**src/rtl/uart_rx_fifo.sv**
```systemverilog
// uart_rx_fifo: receive-side byte FIFO between uart_rx and the CPU read mux.
// Drains the receiver byte by byte into a circular buffer. Presents the
// oldest byte and status flags, and raises rts before the buffer fills.
//
// Optional feature macro: UART_RX_FIFO_OVERRUN_EN
//   defined   -> drop mode: bytes arriving while full are acked, discarded
//                and flagged in a sticky overrun bit.
//   undefined -> backpressure mode: no ack while full, overrun tied to 0.
//
// Ports:
//   clk, rst_n   clock, synchronous active-low reset
//   in_valid     receiver holds an unread byte
//   in_data      receiver byte
//   in_read      registered one-cycle ack pulse to the receiver
//   pop          CPU read strobe (rd_data is sampled in the same cycle)
//   rd_data      head byte, 0 when empty
//   not_empty    level != 0
//   full         level == DEPTH
//   level        occupancy count
//   rts          level >= RTS_LEVEL, asks the sender to pause
//   overrun      sticky overrun flag
//   clr_overrun  clears overrun (set wins on a coincident edge)
// The status byte built above this block is {5'b0, overrun, not_empty, tx_busy}.

module uart_rx_fifo #(
    parameter int unsigned DEPTH     = 4,
    parameter int unsigned RTS_LEVEL = 3
) (
    input  logic                     clk,
    input  logic                     rst_n,
    input  logic                     in_valid,
    input  logic [7:0]               in_data,
    output logic                     in_read,
    input  logic                     pop,
    output logic [7:0]               rd_data,
    output logic                     not_empty,
    output logic                     full,
    output logic [$clog2(DEPTH):0]   level,
    output logic                     rts,
    output logic                     overrun,
    input  logic                     clr_overrun
);

    localparam int unsigned AW = $clog2(DEPTH);
    localparam int unsigned LW = AW + 1;

    logic [7:0]    mem [DEPTH];
    logic [AW-1:0] wp;
    logic [AW-1:0] rp;

    logic capture_c;
    logic pop_c;
    logic drop_c;

    // Flags decoded from the registered level only.
    assign not_empty = (level != '0);
    assign full      = (level == LW'(DEPTH));
    assign rts       = (level >= LW'(RTS_LEVEL));
    assign rd_data   = not_empty ? mem[rp] : 8'h00;

    // The cycle with in_read high is a gap so the receiver can drop in_valid.
    assign capture_c = in_valid && !in_read && !full;
    assign pop_c     = pop && not_empty;

`ifdef UART_RX_FIFO_OVERRUN_EN
    assign drop_c = in_valid && !in_read && full;

    // Sticky overrun; a set on the same edge as a clear wins.
    always_ff @(posedge clk) begin
        if (!rst_n) begin
            overrun <= 1'b0;
        end else if (drop_c) begin
            overrun <= 1'b1;
        end else if (clr_overrun) begin
            overrun <= 1'b0;
        end
    end
`else
    logic unused_clr_overrun;

    assign drop_c             = 1'b0;
    assign overrun            = 1'b0;
    assign unused_clr_overrun = clr_overrun;
`endif

    // Storage is not reset; stale entries are hidden by level.
    always_ff @(posedge clk) begin
        if (capture_c) begin
            mem[wp] <= in_data;
        end
    end

    // Pointers, occupancy and receiver ack.
    always_ff @(posedge clk) begin
        if (!rst_n) begin
            wp      <= '0;
            rp      <= '0;
            level   <= '0;
            in_read <= 1'b0;
        end else begin
            in_read <= capture_c || drop_c;
            if (capture_c) begin
                wp <= wp + AW'(1);
            end
            if (pop_c) begin
                rp <= rp + AW'(1);
            end
            case ({capture_c, pop_c})
                2'b10:   level <= level + LW'(1);
                2'b01:   level <= level - LW'(1);
                default: level <= level;
            endcase
        end
    end

endmodule

```
**config.mk**
```make
export PLATFORM = ihp-sg13g2
export DESIGN_NAME = uart_rx_fifo
export DESIGN_NICKNAME = d
export VERILOG_FILES = /design/src/rtl/uart_rx_fifo.sv
export SDC_FILE = /design/constraint.sdc
export NUM_CORES = 1
export LEC_CHECK = 0
export BUFFER_PORTS_ARGS = -buffer_cell sg13g2_buf_1
export CAP_MARGIN = 20
export CORE_MARGIN = 18
export CORE_UTILIZATION = 61
export DETAILED_ROUTE_END_ITERATION = 10
export PLACE_DENSITY = 0.87
export SYNTH_ARGS = -nofsm -noshare
export SYNTH_HDL_FRONTEND = slang
export SYNTH_SLANG_ARGS = --single-unit
```
**constraint.sdc**
```tcl
create_clock -name clk -period 2.59 [get_ports clk]
set_input_delay 0.259 -clock clk [delete_from_list [all_inputs] [get_ports clk]]
set_output_delay 0.259 -clock clk [all_outputs]
set_load 0.03 [all_outputs]
```
==> key figures, run 1 <==
STA
  – TNS Setup: 0 ns
  – Fin. Hold Viols: 0
  – Min cycle time layout: 1.493 ns
  – RSZ-0062 raised after global routing: no
  – Final period utilization: 0.5763
  – Setup slack after layout: 1.097 ns
  – Max Clock Skew: 0.003436 ns
  – Max Slew Vio Count: 0
  – Hold WS: around 0.27 ns
  – Max Freq: 669.9 MHz
  – Slew HR: 0.7692
  – Setup-failing EPs final: 0
  – Worst-margin pin slew: 0.5788 ns
  – Max-fanout violation count: 0

Global routing
  – Largest net degree at the start of global routing: 9
  – Vias in the first global route: between 1k and 1.5k
  – Tot GR Track Use: 0.06352
  – First-pass GRT wire length: 8611 um
  – Initial antenna violation count: 0
  – Grt total ovfl: 0

Routing
  – DR pass1 iterations: 4
  – Vias per cell: 5.722
  – WL Metal4: 136 um
  – Routed len/inst: approximately 24 um
  – Sum of routed wire segments on Metal2: 3049 um
  – DR vias: about 1.3k
  – DR WL Metal3: 2315 um
  – Drt drc: 0
  – Antenna Violating Nets Remaining: 0
  – Detailed Route Iter0 Violations: 49
  – Routed WL: 5502 um

Finish
  – Post-Route Utilization: 0.7225
  – Commonest non-fill, non-tap cells in the layout: dfrbpq_1 (42), tiehi (42), mux2_1 (32), buf_1 (29)
  – Nets: 236
  – P&R area growth vs syn: 15.60%
  – Diode count: 0
  – Layout cell share with drive strength beyond 1: 0.06608

Place
  – I/O Buffers: 26
  – Dpl ws: 1.112 ns
  – Gpl congestion: 0.4721
  – DP Wirelength: 4098 um

Synthesis
  – Mapped cell area: 3629 sq um
  – Yosys reg bits: 42
  – Cell count after synthesis: 150
  – Syn Area/Cell: approximately 24 sq um
  – Sequential fraction of the synthesis area: 0.5670
  – Netlist cell types: 29
  – Yosys warns: 1

Worst setup path
  – Setup CP Type: reg2out
  – Critical path's slowest cell: dfrbpq_1
  – Worst-path maximum fanout: 8
  – CP Buf/Inv Count: 1
  – Critical Path End Type: output pin
  – WP data required: 2.33 ns
  – Critical path's top delay family: flip-flops
  – Reg2reg setup slack: 1.22 ns
  – Worst path cell trace: mux4_1, and2_1, buf_1
  – Crit path largest cell delay: 0.46 ns
  – Arrival time at the worst endpoint: 1.23 ns
  – Worst Setup Start Kind: flop

Clock network
  – CTS Hold Bufs: 0
  – Resized Gates After CTS: 0
  – Clock Path Buffers: 2
  – H-Tree Depth: 3
  – Clk sinks: 42
  – CTS tree: done
  – Root Buffer: buf_4
  – Post-CTS Setup Bufs: 0
  – Clock edge transition at the registers on the reported setup and hold paths: 0.04 ns
  – Num CTS Buffers: 9
  – Worst skew pair latency: 0.22 ns

Die
  – Chip height: 113.1 um
  – I/O pin cnt: 29
  – Row count: 20
  – Die Area: approximately 13000 sq um
  – Die X: 113.1 um
  – Tapcell count: 0
  – Core Box Area: 5806 sq um
  – Starting Density: 0.6250

Power and ir drop
  – PwrDens: ~400 nW/um^2
  – Part of the power in registers: 0.700
  – Psw: 296.8 uW
  – Final Power: 1.676 mW
  – Clock network fraction of total power: 0.165
  – Sw Ratio: 0.1771
  – Leak: 124.1 nW
  – Internal power: 1.379 mW
  – Worst vdd ir: 1.866 mV
  – Comb pwr share: 0.135

Outcome
  – Status: finished clean

Hold path
  – Hold WC Path Type: in2reg

Run
  – Max cap viols: 0
metal layers:
layer | up-vias | GRT usage | part of all wire
Metal1 | 686 | - | -
Metal2 | 586 | 0.1676 | 0.55
Metal3 | 27 | 0.09487 | 0.42
Metal4 | 0 | 0.0007599 | 0.025
Metal5 | - | 0 | 0
through the flow:
stage	cell area [sq um]	instances
finish	4195	227
CTS	4195	227
floorplan	3926	191
global placement	4032	212
global route	4195	227
detailed placement	4032	212
cell type report:
type                            count  area [sq um]
Fill cell                         253          1611
Tie cell                           43         312.1
Multi-Input combinational cell     94          1430
Clock inverter                      6         32.66
Clock buffer                        9         130.6
Inverter                            4         21.77
Timing Repair Buffer               29         210.5
Sequential cell                    42          2058
power groups by stage:
stage / combinational [mW] / sequential [mW] / clock [mW]
after global routing: 0.245 / 1.19 / 0.310
after detailed placement: 0.224 / 1.19 / 0
final: 0.226 / 1.17 / 0.277
after floorplan: 0.191 / 1.16 / 0
after CTS: 0.227 / 1.17 / 0.286
after global placement: 0.216 / 1.17 / 0
cells in the mapped netlist:
cell / instances / share of area
buf_2: 1 / 0.0025
and2_1: 10 / 0.025
inv_1: 4 / 0.0060
buf_1: 2 / 0.0040
o21ai_1: 6 / 0.015
dfrbpq_1: 42 / 0.57
nor2_2: 1 / 0.0030
nand3b_1: 2 / 0.0070
nor2_1: 6 / 0.012
nand2_1: 1 / 0.0020
nand2_2: 2 / 0.0060
tielo: 1 / 0.0020
mux2_1: 32 / 0.16
nand3_1: 9 / 0.023
a221oi_1: 1 / 0.0040
a21oi_1: 1 / 0.0025
mux4_1: 8 / 0.084
nor2b_1: 2 / 0.0050
a21oi_2: 2 / 0.0080
xnor2_1: 2 / 0.0080
buf_8: 1 / 0.0065
a21o_1: 2 / 0.0070
tiehi: 1 / 0.0020
buf_4: 4 / 0.016
xor2_1: 1 / 0.0040
nand4_1: 3 / 0.0090
nand2b_1: 1 / 0.0025
nand2b_2: 1 / 0.0040
or3_1: 1 / 0.0035
path summary, 6_finish.rpt:
| path | cells after the start | endpoint | start |
|---|---|---|---|
| worst min register to register | 1 | mem[2][3] | mem[2][3] |
| worst max register to register | 4 | mem[2][7] | level[0] |
| worst max-delay path | 3 | rd_data[7] | flop |
| worst min-delay path | 2 | mem[3][4] | in_data[4] |
state kept, by name (all words and copies together) (netlist names), named ones only:
name,cells
mem,32
level,3
rp,2
wp,2
in_read,1
logic make-up (layout without fill, tap and decap cells):
logic type	count (synthesis)	after routing	synth area share
flops	42	42	0.5670
mux	40	40	0.2440
simple gates	39	39	0.1015
compound gates	12	12	0.03650
buf+inv	12	48	0.03500
xor+xnor	3	3	0.01200
other cells	2	43	0.004000
worst register-to-register path, stage delays in order, from the launching register on:
cell and delay (ns):
dfrbpq_1 0.26, nor2_2 0.11, a21oi_2 0.13, nand3b_1 0.51
mux2_1 0.25
(Power assumes the default switching activity.)
==> run 2, diff against run 1 <==
Settings changed: ABC_AREA set to 1, CORE_UTILIZATION 61 to 57, PLACE_DENSITY 0.87 to 0.81.
Clock period 2.59 ns to 1.5 ns, I/O delays scaled along.
==> run 2 against run 1 <==
Design area grew 3.2%; hold slack got worse by 0.18 ns; clock skew is essentially flat; sequential power rose by 66%; flip-flop and latch count did not move; register-to-register slack got worse by 0.90 ns; total power up 79%; setup slack worse by 0.91 ns; synthesized cell count increased by 59%; clock power up 74%; critical path depth increased by 4; first-iteration DRC count increased by 8.2%; critical path type unchanged; largest cell class unchanged; largest power group unchanged; highest routed layer unchanged.
==> key figures, run 2 <==
Clock network
  – Clock Path Buffers: 2
  – Root Buffer: buf_4
  – CTS tree: done
  – Clk sinks: 42
  – Post-CTS Setup Bufs: 0
  – CTS Hold Bufs: 0
  – H-Tree Depth: 3
  – Num CTS Buffers: 9
  – Resized Gates After CTS: 0
  – Clock edge transition at the registers on the reported setup and hold paths: 0.04 ns
  – Worst skew pair latency: about 0.23 ns

STA
  – Fin. Hold Viols: 0
  – Max-fanout violation count: 0
  – RSZ-0062 raised after global routing: no
  – Setup-failing EPs final: 0
  – Hold WS: 0.08347 ns
  – Worst-margin pin slew: 0.2673 ns
  – Final period utilization: 0.8735
  – Max Clock Skew: around 0.0038 ns
  – Max Freq: 763.2 MHz
  – Min cycle time layout: 1.310 ns
  – Max Slew Vio Count: 0
  – TNS Setup: 0 ns
  – Slew HR: 0.8934

Power and ir drop
  – Leak: about 140 nW
  – Psw: 698.4 uW
  – Clock network fraction of total power: 0.161
  – Worst vdd ir: 4.663 mV
  – Comb pwr share: 0.190
  – PwrDens: 691.8 nW/um^2
  – Final Power: 2.996 mW
  – Part of the power in registers: 0.649
  – Sw Ratio: 0.2331
  – Internal power: 2.298 mW

Synthesis
  – Yosys warns: 1
  – Dominant synthesized flop cell: dfrbpq_1
  – Area share of the largest cell type after synthesis: 0.5564
  – Sequential fraction of the synthesis area: 0.5564
  – Netlist cell types: 22
  – Yosys reg bits: 42
  – Post-synth top cells: dfrbpq_1 (42), nand2_1 (42), o21ai_1 (40), inv_1 (30)
  – Syn Area/Cell: 15.47 sq um
  – Mapped cell area: 3698 sq um
  – Cell count after synthesis: ~240
  – Yosys top cell by area: dfrbpq_1
  – Largest cells by area after synthesis: dfrbpq_1 (56%), o21ai_1 (9.8%), nand2_1 (8.2%)

Finish
  – Final cell count without fillers: 325
  – Max reg flops: 32
  – Diode count: 0
  – Top reg by flops: mem
  – Commonest non-fill, non-tap cells in the layout: nand2_1 (42), dfrbpq_1 (42), tiehi (42), o21ai_1 (40), buf_1 (40)
  – Layout cell share with drive strength beyond 1: 0.05231
  – Nets: 334
  – Top flop regs: mem x32, level x3
  – Final instance area: 4331 sq um
  – P&R area growth vs syn: 17.12%

Global routing
  – Most used routing layer: Metal2
  – Global routing usage on Metal3: 0.08886
  – Grt total ovfl: 0
  – GR Util Metal2: 0.1709
  – First-pass GRT wire length: between 9000 and 10000 um
  – Vias in the first global route: 1710
  – Tot GR Track Use: 0.06238
  – Metal4 Use GR: 0.001048
  – Largest net degree at the start of global routing: 9
  – Initial antenna violation count: 0

Routing
  – DR WL Metal3: ~2300 um
  – Drt drc: 0
  – WL Metal4: about 110 um
  – DR pass1 iterations: 4
  – DR vias: 1672
  – Antenna Violating Nets Remaining: 0
  – Vias per cell: 5.145
  – Routed len/inst: around 18 um
  – Detailed Route Iter0 Violations: between 50 and 60
  – Routed WL: approximately 5700 um
  – Sum of routed wire segments on Metal2: 3302 um

Worst setup path
  – Crit path largest cell delay: 0.18 ns
  – Worst Setup Start Kind: flop
  – R2R cell count: 7
  – Worst reg2reg path startpoint: level[0]
  – Worst-path maximum fanout: 6
  – Critical path's slowest cell: dfrbpq_1
  – Critical Path End Type: output pin
  – Reg2reg setup slack: 0.32 ns
  – WP data required: 1.35 ns
  – Critical path's top delay family: buffers and inverters
  – R2R Path End: mem[2][7]
  – Worst path cell trace: inv_1, buf_1, buf_1, a21oi_1, o21ai_1, a21oi_1, buf_1
  – Arrival time at the worst endpoint: 1.16 ns
  – CP Buf/Inv Count: 4
  – Setup CP Type: reg2out
  – Most used cell, CP: buf_1

Hold path
  – Worst hold path startpoint: rst_n
  – Hold WC Path Type: in2reg
  – Hold path depth: 3
  – Hold Path End: level[1]

Die
  – Chip height: approximately 120 um
  – Die X: 116.5 um
  – Starting Density: 0.5811
  – I/O pin cnt: 29
  – Row count: 21
  – Core Box Area: 6363 sq um
  – Die Area: 13580 sq um
  – Tapcell count: 0

Place
  – I/O Buffers: 26
  – Placed Instances: 310
  – Area after DPL: 4168 sq um
  – DP Wirelength: 4481 um
  – Gpl congestion: just under 0.5

Run
  – Max cap viols: 0

Outcome
  – Status: finished clean
## run 2: worst max path at each step
stage	endpoint	slack, ns	start	depth (start not counted)
2_1_floorplan	rd_data[0]	0.44	level[0]	4
3_3_place_gp	mem[2][7]	0.37	level[0]	7
3_5_place_dp	mem[2][0]	0.33	level[0]	7
4_1_cts	rd_data[7]	0.18	flop	7
5_1_grt	rd_data[7]	0.09	flop	7
6_report	rd_data[7]	0.19	flop	7
## run 2: final cells by class
type / count / area (sq um)
clock buffer: 9 / 130.6
multi-input combinational: 154 / 1330
sequential: 42 / 2058
clock inverter: 6 / 32.66
timing repair buffer: 41 / 304.8
tie: 43 / 312.1
inverter: 30 / 163.3
fill: 333 / 2032
## run 2: logic make-up (layout without fill, tap and decap cells)
logic type | Yosys count | count (layout) | share of synthesized area
AOI/OAI and AO/OA | 58 | 58 | 0.1428
xor gates and xnor gates | 1 | 1 | 0.003925
buffers and inverters | 41 | 86 | 0.07998
DFF | 42 | 42 | 0.5564
other | 2 | 43 | 0.003925
and+or+nand+nor | 95 | 95 | 0.2130
## run 2: routing by layer
layer   vias to the layer above  share of wire
Metal2                      723           0.58
Metal1                      927              -
Metal4                        0          0.020
Metal5                        -              0
Metal3                       22           0.40
## run 2: worst register-to-register path, stage by stage, from the launching register on
cell      delay (ns)
dfrbpq_1        0.25
nor2_2          0.08
nand2_2         0.05
nand2_2         0.09
inv_1           0.07
nand3_1         0.24
buf_4           0.17
o21ai_1         0.09
## run 2: through the flow
stage / setup slack [ns] / util
global route: 0.08784 / 0.6806
detailed placement: 0.3329 / 0.6550
finish: 0.1897 / 0.6806
CTS: 0.1831 / 0.6806
global placement: 0.3686 / 0.6550
floorplan: 0.4368 / -
## run 2: power by group through the flow
stage	Sequential (mW)	Combinational, mW	Clock (mW)
5_1_grt	1.96	0.645	0.547
3_3_place_gp	1.96	0.556	0
4_1_cts	1.94	0.577	0.496
3_5_place_dp	1.96	0.574	0
2_1_floorplan	1.96	0.426	0
6_report	1.94	0.571	0.482
==> run 3, diff against run 2 <==
Settings changed: CORE_UTILIZATION 57 to 35, PLACE_DENSITY 0.81 to not set.
==> run 3 against run 2 <==
First-iteration DRC count up 55%; non-clock buffer count down 1; flip-flop and latch count unchanged; setup slack better by 0.051 ns; hold slack worse by 0.011 ns; largest cell class unchanged; total power up 0.41%; clock-buffer cell count unchanged; core utilization down 25 points.
==> key figures, run 3 (same netlist as run 2, synthesis figures left out) <==
Outcome
  – Status: finished clean

Worst setup path
  – Crit path largest cell delay: 0.19 ns
  – Critical Path End Type: output pin
  – CP Buf/Inv Count: 3
  – Worst-path maximum fanout: 8
  – Worst Setup Start Kind: flop
  – Most used cell, CP: buf_1
  – Worst path cell trace: inv_1, buf_1, nand2b_1, nand3_1, a21oi_1, buf_1
  – Critical path's top delay family: buffers and inverters
  – Critical path's slowest cell: dfrbpq_1
  – Setup CP Type: reg2out
  – Arrival time at the worst endpoint: 1.11 ns
  – WP data required: ~1.4 ns

Clock network
  – Resized Gates After CTS: 0
  – H-Tree Depth: 3
  – Post-CTS Setup Bufs: 0
  – Root Buffer: buf_4
  – CTS tree: done
  – Num CTS Buffers: 9
  – CTS Hold Bufs: 0
  – Clk sinks: 42
  – Clock Path Buffers: 2
  – Clock edge transition at the registers on the reported setup and hold paths: 0.05 ns
  – Worst skew pair latency: roughly 0.23 ns

STA
  – Max Slew Vio Count: 0
  – Setup-failing EPs final: 0
  – Fin. Hold Viols: 0
  – Worst-margin pin slew: 0.2978 ns
  – Setup slack after layout: 0.2410 ns
  – Max Clock Skew: 0.007375 ns
  – Hold WS: roughly 0.073 ns
  – Final period utilization: 0.8393
  – Slew HR: 0.8812
  – TNS Setup: 0 ns
  – Min cycle time layout: about 1.3 ns
  – Max Freq: between 700 and 800 MHz
  – RSZ-0062 raised after global routing: no
  – Max-fanout violation count: 0

Global routing
  – Grt total ovfl: 0
  – Initial antenna violation count: 0
  – Largest net degree at the start of global routing: 9
  – Vias in the first global route: 1711
  – Tot GR Track Use: 0.04532
  – First-pass GRT wire length: 9691 um

Hold path
  – Hold WC Path Type: in2reg

Routing
  – Antenna Violating Nets Remaining: 0
  – Drt drc: 0
  – DR pass1 iterations: 4
  – Vias per cell: between 5 and 6
  – Routed WL: 5835 um
  – Routed len/inst: 18.01 um
  – DR vias: 1654
  – Detailed Route Iter0 Violations: between 80 and 90

Power and ir drop
  – PwrDens: 697.0 nW/um^2
  – Worst vdd ir: approximately 6.4 mV
  – Final Power: ~3.0 mW
  – Leak: 367.9 nW

Finish
  – Layout cell share with drive strength beyond 1: 0.04938
  – Fill count: roughly 650
  – Commonest non-fill, non-tap cells in the layout: nand2_1 (42), dfrbpq_1 (42), tiehi (42), o21ai_1 (40), buf_1 (40)
  – Max reg flops: 32
  – Top flop regs: mem x32, level x3
  – Nets: 333
  – P&R area growth vs syn: 16.73%
  – Diode count: 0
  – Top reg by flops: mem

Die
  – Starting Density: 0.3680
  – Core Box Area: ~10000 sq um
  – I/O pin cnt: 29
  – Die X: 138.8 um
  – Row count: 26
  – Chip height: 138.8 um
  – Die Area: 19260 sq um
  – Tapcell count: 0

Place
  – Dpl ws: 0.2865 ns
  – I/O Buffers: 26
  – DP Wirelength: 4411 um
  – Gpl congestion: 0.4680

Run
  – Max cap viols: 0
==> run 3: cell types whose count changed in the layout (fill, tap and decap cells not counted) <==
cell and change:
buf_4 -1
==> run 3: metrics by stage <==
stage / utilization / area (sq um) / instances
floorplan: - / 3995 / 280
global placement: 0.4133 / 4153 / 309
detailed placement: 0.4133 / 4153 / 309
CTS: 0.4296 / 4316 / 324
global route: 0.4296 / 4316 / 324
finish: 0.4296 / 4316 / 324
==> run 3: area by class of cell <==
class,instances,area (sq um),share of cell area
Multi-Input combinational cell,154,1330,0.3081
Clock inverter,6,32.66,0.007566
Sequential cell,42,2058,0.4767
Tie cell,43,312.1,0.07230
Clock buffer,9,130.6,0.03026
Timing Repair Buffer,40,290.3,0.06726
Inverter,30,163.3,0.03783
==> run 3: final timing paths <==
| kind | start | end | slack, ns | cells after the start |
|---|---|---|---|---|
| worst max-delay path | flop | rd_data[6] | 0.24 | 6 |
| worst min-delay path | rst_n | level[1] | 0.07 | 3 |
| worst max register to register | level[0] | mem[2][3] | 0.27 | 7 |
| worst min register to register | mem[1][4] | mem[1][4] | 0.29 | 2 |
==> run 3: metal layers <==
layer / vias up / wire length (um) / global-route usage
Metal5: - / 0 / 0
Metal4: 0 / 42 / 0
Metal1: 926 / - / -
Metal2: 715 / 3265 / 0.1158
Metal3: 13 / 2527 / 0.07112
==> run 3: power by group <==
part / switching, mW / internal (mW) / total, mW
Sequential: 0.0882 / 1.86 / 1.95
Clock: 0.259 / 0.232 / 0.492
Combinational: 0.365 / 0.204 / 0.569
==> run 3: worst min-delay path, delay by kind of cell <==
| kind | cells | cell delay, ns |
|---|---|---|
| and+or+nand+nor | 2 | 0.07 |
| buffers and inverters | 1 | 0.06 |
